**src/rtl/sn_gen_array.sv**
```systemverilog
`default_nettype none
// ============================================================================
// Module   : sn_gen_array
// Brief    : Multi-channel stochastic number generator. One shared Fibonacci
//            LFSR feeds CH comparators. Each channel sees its own rotation of
//            the LFSR state. A small sequencer emits LEN samples per START
//            and then pulses DONE.
// Revision : 1.0 - initial release
// ============================================================================
module sn_gen_array #(
    parameter int WIDTH = 32,
    parameter int CH    = 4,
    parameter int LEN_W = 16,
    localparam int AW   = (CH > 1) ? $clog2(CH) : 1
) (
    input  logic             CLK,
    input  logic             RST_X,
    input  logic             START,
    input  logic             ABORT,
    input  logic [LEN_W-1:0] LEN,
    input  logic             MODE,
    input  logic             SEED_WE,
    input  logic [WIDTH-1:0] SEED,
    input  logic             THR_WE,
    input  logic [AW-1:0]    THR_ADDR,
    input  logic [WIDTH-1:0] THR_DATA,
    output logic             BUSY,
    output logic             DONE,
    output logic             SN_VALID,
    output logic [CH-1:0]    SN_OUT_P,
    output logic [CH-1:0]    SN_OUT_N
);

    // Feedback tap masks for each legal width, kept 32 bits wide and trimmed.
    localparam logic [31:0] TAPS32 = (WIDTH == 8)  ? 32'h0000_00B8 :
                                     (WIDTH == 16) ? 32'h0000_D008 :
                                     (WIDTH == 24) ? 32'h00E1_0000 :
                                                     32'h8020_0003;
    localparam logic [WIDTH-1:0] TAP_MASK = TAPS32[WIDTH-1:0];
    localparam logic [WIDTH-1:0] ONE_W    = {{(WIDTH-1){1'b0}}, 1'b1};
    localparam logic [LEN_W-1:0] ONE_L    = {{(LEN_W-1){1'b0}}, 1'b1};
    localparam int               SLICE    = WIDTH / CH;

    typedef enum logic [0:0] {
        S_IDLE = 1'b0,
        S_RUN  = 1'b1
    } state_t;

    state_t             state_q, state_d;
    logic [WIDTH-1:0]   lfsr_q, lfsr_d;
    logic [LEN_W-1:0]   cnt_q, cnt_d;
    logic               mode_q, mode_d;
    logic               done_q, done_d;
    logic               valid_q, valid_d;
    logic [CH-1:0]      p_q, p_d;
    logic [CH-1:0]      n_q, n_d;
    logic [WIDTH-1:0]   thr_q [CH];

    logic [WIDTH-1:0]   lfsr_next;
    logic [2*WIDTH-1:0] lfsr_dbl;
    logic [CH-1:0]      cmp_p;
    logic [CH-1:0]      cmp_n;

    assign lfsr_next = {lfsr_q[WIDTH-2:0], ^(lfsr_q & TAP_MASK)};
    assign lfsr_dbl  = {lfsr_q, lfsr_q};

    // Per-channel comparator on a rotated view of the shared LFSR.
    for (genvar c = 0; c < CH; c++) begin : g_ch
        localparam int SH = c * SLICE;
        logic [WIDTH-1:0] rot;
        logic [WIDTH-1:0] mag;
        logic [WIDTH-1:0] qv;
        logic             neg;
        logic             lt_uni;
        logic             lt_bip;

        assign rot    = lfsr_dbl[2*WIDTH-1-SH -: WIDTH];
        assign neg    = thr_q[c][WIDTH-1];
        // Two's-complement magnitude; the most negative value maps to 2^(WIDTH-1).
        assign mag    = neg ? ((~thr_q[c]) + ONE_W) : thr_q[c];
        assign qv     = {1'b0, rot[WIDTH-2:0]};
        assign lt_uni = (rot < thr_q[c]);
        assign lt_bip = (qv < mag);
        assign cmp_p[c] = mode_q ? (~neg & lt_bip) : lt_uni;
        assign cmp_n[c] = mode_q & neg & lt_bip;
    end

    // Threshold bank: writable in any state, out-of-range addresses match no entry.
    always_ff @(posedge CLK or negedge RST_X) begin
        if (!RST_X) begin
            for (int c = 0; c < CH; c++) thr_q[c] <= '0;
        end else if (THR_WE) begin
            for (int c = 0; c < CH; c++) begin
                if (THR_ADDR == AW'(c)) thr_q[c] <= THR_DATA;
            end
        end
    end

    // Sequencer state and datapath registers.
    always_ff @(posedge CLK or negedge RST_X) begin
        if (!RST_X) begin
            state_q <= S_IDLE;
            lfsr_q  <= '0;
            cnt_q   <= '0;
            mode_q  <= 1'b0;
            done_q  <= 1'b0;
            valid_q <= 1'b0;
            p_q     <= '0;
            n_q     <= '0;
        end else begin
            state_q <= state_d;
            lfsr_q  <= lfsr_d;
            cnt_q   <= cnt_d;
            mode_q  <= mode_d;
            done_q  <= done_d;
            valid_q <= valid_d;
            p_q     <= p_d;
            n_q     <= n_d;
        end
    end

    // Next-state logic: seed/start handling in IDLE, sampling and abort in RUN.
    always_comb begin
        state_d = state_q;
        lfsr_d  = lfsr_q;
        cnt_d   = cnt_q;
        mode_d  = mode_q;
        done_d  = 1'b0;
        valid_d = 1'b0;
        p_d     = '0;
        n_d     = '0;
        case (state_q)
            S_IDLE: begin
                // A zero seed would lock the LFSR, so it is replaced by 1.
                if (SEED_WE) lfsr_d = (SEED == '0) ? ONE_W : SEED;
                if (START) begin
                    if (LEN == '0) begin
                        done_d = 1'b1;
                    end else begin
                        state_d = S_RUN;
                        cnt_d   = LEN;
                        mode_d  = MODE;
                    end
                end
            end
            S_RUN: begin
                if (ABORT) begin
                    // Abort beats the final sample; the LFSR keeps its state.
                    state_d = S_IDLE;
                end else begin
                    valid_d = 1'b1;
                    p_d     = cmp_p;
                    n_d     = cmp_n;
                    lfsr_d  = lfsr_next;
                    cnt_d   = cnt_q - ONE_L;
                    if (cnt_q == ONE_L) begin
                        state_d = S_IDLE;
                        done_d  = 1'b1;
                    end
                end
            end
            default: state_d = S_IDLE;
        endcase
    end

    assign BUSY     = (state_q == S_RUN);
    assign DONE     = done_q;
    assign SN_VALID = valid_q;
    assign SN_OUT_P = p_q;
    assign SN_OUT_N = n_q;

endmodule
`default_nettype wire

```
**config.mk**
```make
export PLATFORM = asap7
export DESIGN_NAME = sn_gen_array
export DESIGN_NICKNAME = d
export VERILOG_FILES = /design/src/rtl/sn_gen_array.sv
export SDC_FILE = /design/constraint.sdc
export NUM_CORES = 1
export LEC_CHECK = 0
export BUFFER_PORTS_ARGS = -buffer_cell BUFx2_ASAP7_75t_R
export CORE_MARGIN = 2
export CORE_UTILIZATION = 23
export CORNER = TC
export CTS_CLUSTER_DIAMETER = 50
export DETAILED_ROUTE_END_ITERATION = 10
export PLACE_DENSITY_LB_ADDON = 0.25
export RECOVER_POWER = 50
export SLEW_MARGIN = 20
export SYNTH_ARGS = -nofsm -noshare
export SYNTH_HDL_FRONTEND = slang
export SYNTH_SLANG_ARGS = --single-unit
export TNS_END_PERCENT = 1
```
**constraint.sdc**
```tcl
# times in ps, capacitances in fF
create_clock -name CLK -period 680 [get_ports CLK]
set_clock_uncertainty 5 [all_clocks]
set_input_delay 68 -clock CLK [delete_from_list [all_inputs] [get_ports CLK]]
set_output_delay 68 -clock CLK [all_outputs]
set_load 5 [all_outputs]
```
# == Word-level counts from Yosys, hierarchy flattened ==
# Cells that the tools add are included.
# op_classes
n_reduce_logical,11
n_mux,32
bitwise,22
magnitude_cmp,8
add_sub_neg,5
n_eq_ne,8
# op_table
op,n
2-to-1 mux 32 bit,7
adder 32 x 1 -> 32 bit (second input constant),4
< comparator 31 x 32 -> 1 bit,4
< comparator 32 bit,4
inverter 32 bit,4
case mux 32 bit (2 select lines),1
2-to-1 mux 16 bit,3
logical NOT 32 bit,1
case mux 16 bit (2 select lines),1
parity 32 bit,1
== test 16 x 1 -> 1 bit (second input constant),1
logical NOT 16 bit,1
2-to-1 mux 4 bit,4
subtractor 16 x 1 -> 16 bit (second input constant),1
2-to-1 mux 1 bit,14
AND 1 bit,12
AND reduction 2 bit,5
!= test 2 bit (second input constant),4
inverter 1 bit,6
AND reduction 3 bit,2
== test 2 bit (second input constant),2
case mux 1 bit (2 select lines),2
== test 2 x 1 -> 1 bit (second input constant),1
logical NOT 2 bit,1
# word_totals
input_bits,89
output_inout_bits,11
reg_bits,188

# == Logic depth before layout (Yosys ltp) ==
# logic_depth
word_depth,8
mapped_depth,14

# == Worst setup path after synthesis ==
# No wires, ideal clock.
# synth_timing
kind,register to register
from,register thr_q[67] in the netlist's numbering
to,register p_q[1] (netlist: SN_OUT_P[1])
path_stages_with_launch,14
synth_period_minus_slack_ps,482.3
slack_ps,197.7
t_required_ps,666.6
arrival_ps,468.9
cell_sequence,DFFASRHQNx1 -> BUFx6f -> AND5x2 -> AND4x2 -> BUFx2 -> AND3x1 -> AO21x1 -> XOR2x2 -> OR4x1 -> OR5x1 -> OR5x1 -> AO211x2 -> AND4x1 -> AO21x2
# synth_via
elab_chain_len,8
elab_cells_between_ends,9
cone_classes,add/sub: 1; order compare: 2; mux: 4; bitwise: 2
# synth_lines
item,line,source
from (decl),57,logic [WIDTH-1:0] thr_q [CH];
"from (signal, indexed assignment)",94,if (THR_ADDR == AW'(c)) thr_q[c] <= THR_DATA;
inverter 32 bit,80,assign mag = neg ? ((~thr_q[c]) + ONE_W) : thr_q[c];
adder 32 x 1 -> 32 bit,80,
2-to-1 mux 32 bit,80,
< comparator 31 x 32 -> 1 bit,83,assign lt_bip = (qv < mag);
AND 1 bit,84,assign cmp_p[c] = mode_q ? (~neg & lt_bip) : lt_uni;
2-to-1 mux 1 bit (*),84,
2-to-1 mux 4 bit (*),147,if (ABORT) begin
2-to-1 mux 4 bit (*),132,case (state_q)
named net p_d[1],55,"logic [CH-1:0] p_q, p_d;"
to (signal assigned),117,p_q <= p_d;
to (decl),55,
# The timed path passes the listed nets; every way through them passes the cells marked *.
# A chain may end at the register's enable or synchronous reset.

# == Final worst setup path ==
# Ends and elaborated chain as after synthesis.

==> run metrics <==
clock buffer depth=2; Worst-Margin Slew=362 ps; Core Area=1160 um2; Post-CTS Setup Inserts=0; Initial Util=23.2%; largest net degree at the start of global routing=97; M4 routed WL=785 um; cells after synthesis=2091; Ant. Diodes=0; vias per cell=8.57; I/O Buffers=99; share of cells above drive strength 1=34.4%; cts hold-fix bufs=14; 1st-iter DRT viols=595; post-route clock period utilization=78.9%; worst path required time=752 ps; Pwr Density=7490 nW/um2; Slew HR=-13.3%; DRT Wirelength=9460 um; final hold vios=0; TritonCTS clock tree=done; slowest CP cell=DFFASRHQNx1; Final HPWL DP=7170 um; first-pass GRT wire length=13000 um; Area growth syn-to-layout=8.37%; setup violators final=0; die footprint=1460 um2; total grt overflow=0; Largest stage delay, worst path=90 ps; critical path data arrival time=608 ps; Synth Register Bits=188; mapped cell area=270 um2; Synth top area share=26.4%; WS Path Type=flop to flop; Hold WC Path Type=primary input to flop; fraction of registers with async set/reset=100%; wire per inst=3.66 um; Die X=38.3 um; peak supply drop=2.64 mV; failing checks=max-slew violations; endpoint class of the critical path=flop; CTS Buf Count=17; number of I/O pins=100; warnings from Yosys=1; Hold WS=5.65 ps; Seq/Total Area, Yosys=26.4%; via count=22200; number of global-route vias before repair=18400; Register Area=71.3 um2; Cell variety after synth=50; crit path cell chain=AND5x2, AND3x1, AOI211x1, OR3x2, XNOR2x1, OR4x1, OR5x1, OR5x1, AO211x2, AND4x1, AO21x2; min cycle time layout=537 ps; GPL Wtd Cong=0.597; status=finished, violations left; setup TNS=0 ps; FP Rows=126; Reg clk slew, reported paths=16 ps; leading area contributor after synthesis=DFFASRHQNx1; crit path launch type=flop; area of the multi-input gates=177 um2; total power=2190 uW; cell repeated most along the worst path=OR5x1; max_cap viols=0; H-tree levels=4; layout filler cell count=5217; aggregate global-route resource usage=7.45%; Die H=38.3 um; ys flop type=DFFASRHQNx1; clock latency on the worst-skew pair=89 ps; RSZ-0062 raised after global routing=no; Post-route DRC=0; M2 WL=3790 um; Synth Area per Inst=0.129 um2; Max Fanout on Critical Path=10; Leak=0.192 uW; Slew Viols, Final=116; number of routed nets with antenna violations=0; 1st-pass router iterations=4; FMAX=1860 MHz; clock sink count=188; cells taking the most area after synthesis=DFFASRHQNx1 (26%), AO21x1 (9.2%), XNOR2x2 (8.3%); PostCTS Resize Cnt=0; clock root cell=BUFx8; M3 wire len=4610 um; nets@finish=2348
-- critical path: cells and delay by family (launching register included) --
kind	cells	cell delay (ps)
simple gates	7	326
xor+xnor	1	23
flops	1	90
compound gates	3	77
-- report_power, final --
group          internal (uW)  switching (uW)  total [uW]
registers                372             180         551
logic                    676             612        1290
clock network            186             164         350
total                   1230             955        2190
-- final timing paths --
check,from,endpoint,slack [ps],cells past startpoint
min reg2reg,cnt_q[5]$_DFFE_PN0P_,cnt_q[5]$_DFFE_PN0P_,53,1
max in group asynchronous,RST_X,thr_q[98]$_DFFE_PN0P_,327,4
max reg2reg,thr_q[67]$_DFFE_PN0P_,SN_OUT_P[1]$_DFF_PN0_,143,11
max,thr_q[67]$_DFFE_PN0P_,SN_OUT_P[1]$_DFF_PN0_,143,11
min in group asynchronous,RST_X,SN_VALID$_DFF_PN0_,42,2
min,THR_DATA[20],thr_q[20]$_DFFE_PN0P_,6,2
-- layout by cell type, fill, tap and decap left out, types with 11 or more instances in the layout --
cell,n
OA211x2,89
AND4x1,80
OR5x1,11
OR2x2,33
AO221x1,18
AOI21x1,56
AO21x1,283
OA22x2,13
INVx1,113
BUFx2,121
AOI22x1,19
MAJx2,69
OAI22x1,22
NOR2x1,160
NAND2x1,84
OR4x1,25
AND2x2,82
AND5x1,29
OA21x2,50
AO22x1,25
OAI21x1,22
BUFx16f,16
DFFASRHQNx1,188
AND3x1,93
OR3x1,36
XOR2x2,61
AOI211x1,12
TIEHIx1,188
AO31x2,13
BUFx3,40
XNOR2x2,139
-- through the flow --
| stage | utilization (%) | area (um2) | setup slack, ps | instances |
|---|---|---|---|---|
| 6_report | 25.2 | 292 | 143 | 2588 |
| 5_1_grt | 25.2 | 292 | 127 | 2588 |
| 4_1_cts | 25.1 | 292 | 142 | 2582 |
| 3_5_place_dp | 24.3 | 283 | 154 | 2536 |
| 3_3_place_gp | 24.3 | 283 | 157 | 2536 |
| 2_1_floorplan | - | 278 | 198 | 2278 |
-- cell usage after synthesis, types with 8 or more instances --
cell         number
AO21x1          283
AO32x1            8
OR2x2            33
AND5x1           29
BUFx2           176
NAND2x1          84
OR5x1            11
XNOR2x2         139
OR3x1            36
AOI21x1          56
OAI21x1          22
AOI211x1         12
AO221x1          18
OA21x2           50
OA211x2          89
OR4x1            25
OAI22x1          22
NOR2x1          160
AOI22x1          19
MAJx2            69
AO22x1           25
NAND3x1           8
XOR2x2           61
AND4x1           80
AO31x2           13
AND2x2           82
BUFx3            13
INVx1           113
DFFASRHQNx1     188
OA22x2           13
AND3x1           93
-- state kept, by name, indices dropped and copies added, names as in the netlist --
signal and count:
BUSY 1, DONE 1, SN_OUT_N 4, SN_OUT_P 4, SN_VALID 1, cnt_q 16, g_ch.neg 4, g_ch.rot 32
mode_q 1, thr_q 124
-- kinds of logic (layout without fill, tap and decap cells) --
family                   count (synthesis)  count (layout)  synth area share [%]
AO/OA/AOI/OAI                          654             654                  27.4
XOR/XNOR                               202             202                  12.0
adder cells (fa/ha/maj)                 69              69                  3.35
buffers and inverters                  317             311                  7.82
flip-flops                             188             188                  26.4
other                                    1             188                0.0162
AND/OR/NAND/NOR                        660             660                  23.0
-- routing by layer --
metal	share of wire (%)	global-route usage (%)
M2	40	17.5
M7	0.011	0.0113
M5	2.9	1.83
M4	8.3	1.81
M6	0.011	0.00831
M3	49	15.0
-- layout make-up --
cell class / instances / share of cell area, %
multi-input cells: 1585 / 60.7
clock inverters: 14 / 0.937
inverters: 113 / 1.69
well taps: 316 / 3.15
tie cells: 188 / 2.81
repair buffers: 166 / 4.48
flip-flops and latches: 188 / 24.4
clock buffers: 18 / 1.88
Power figures use the tool's default switching activity.
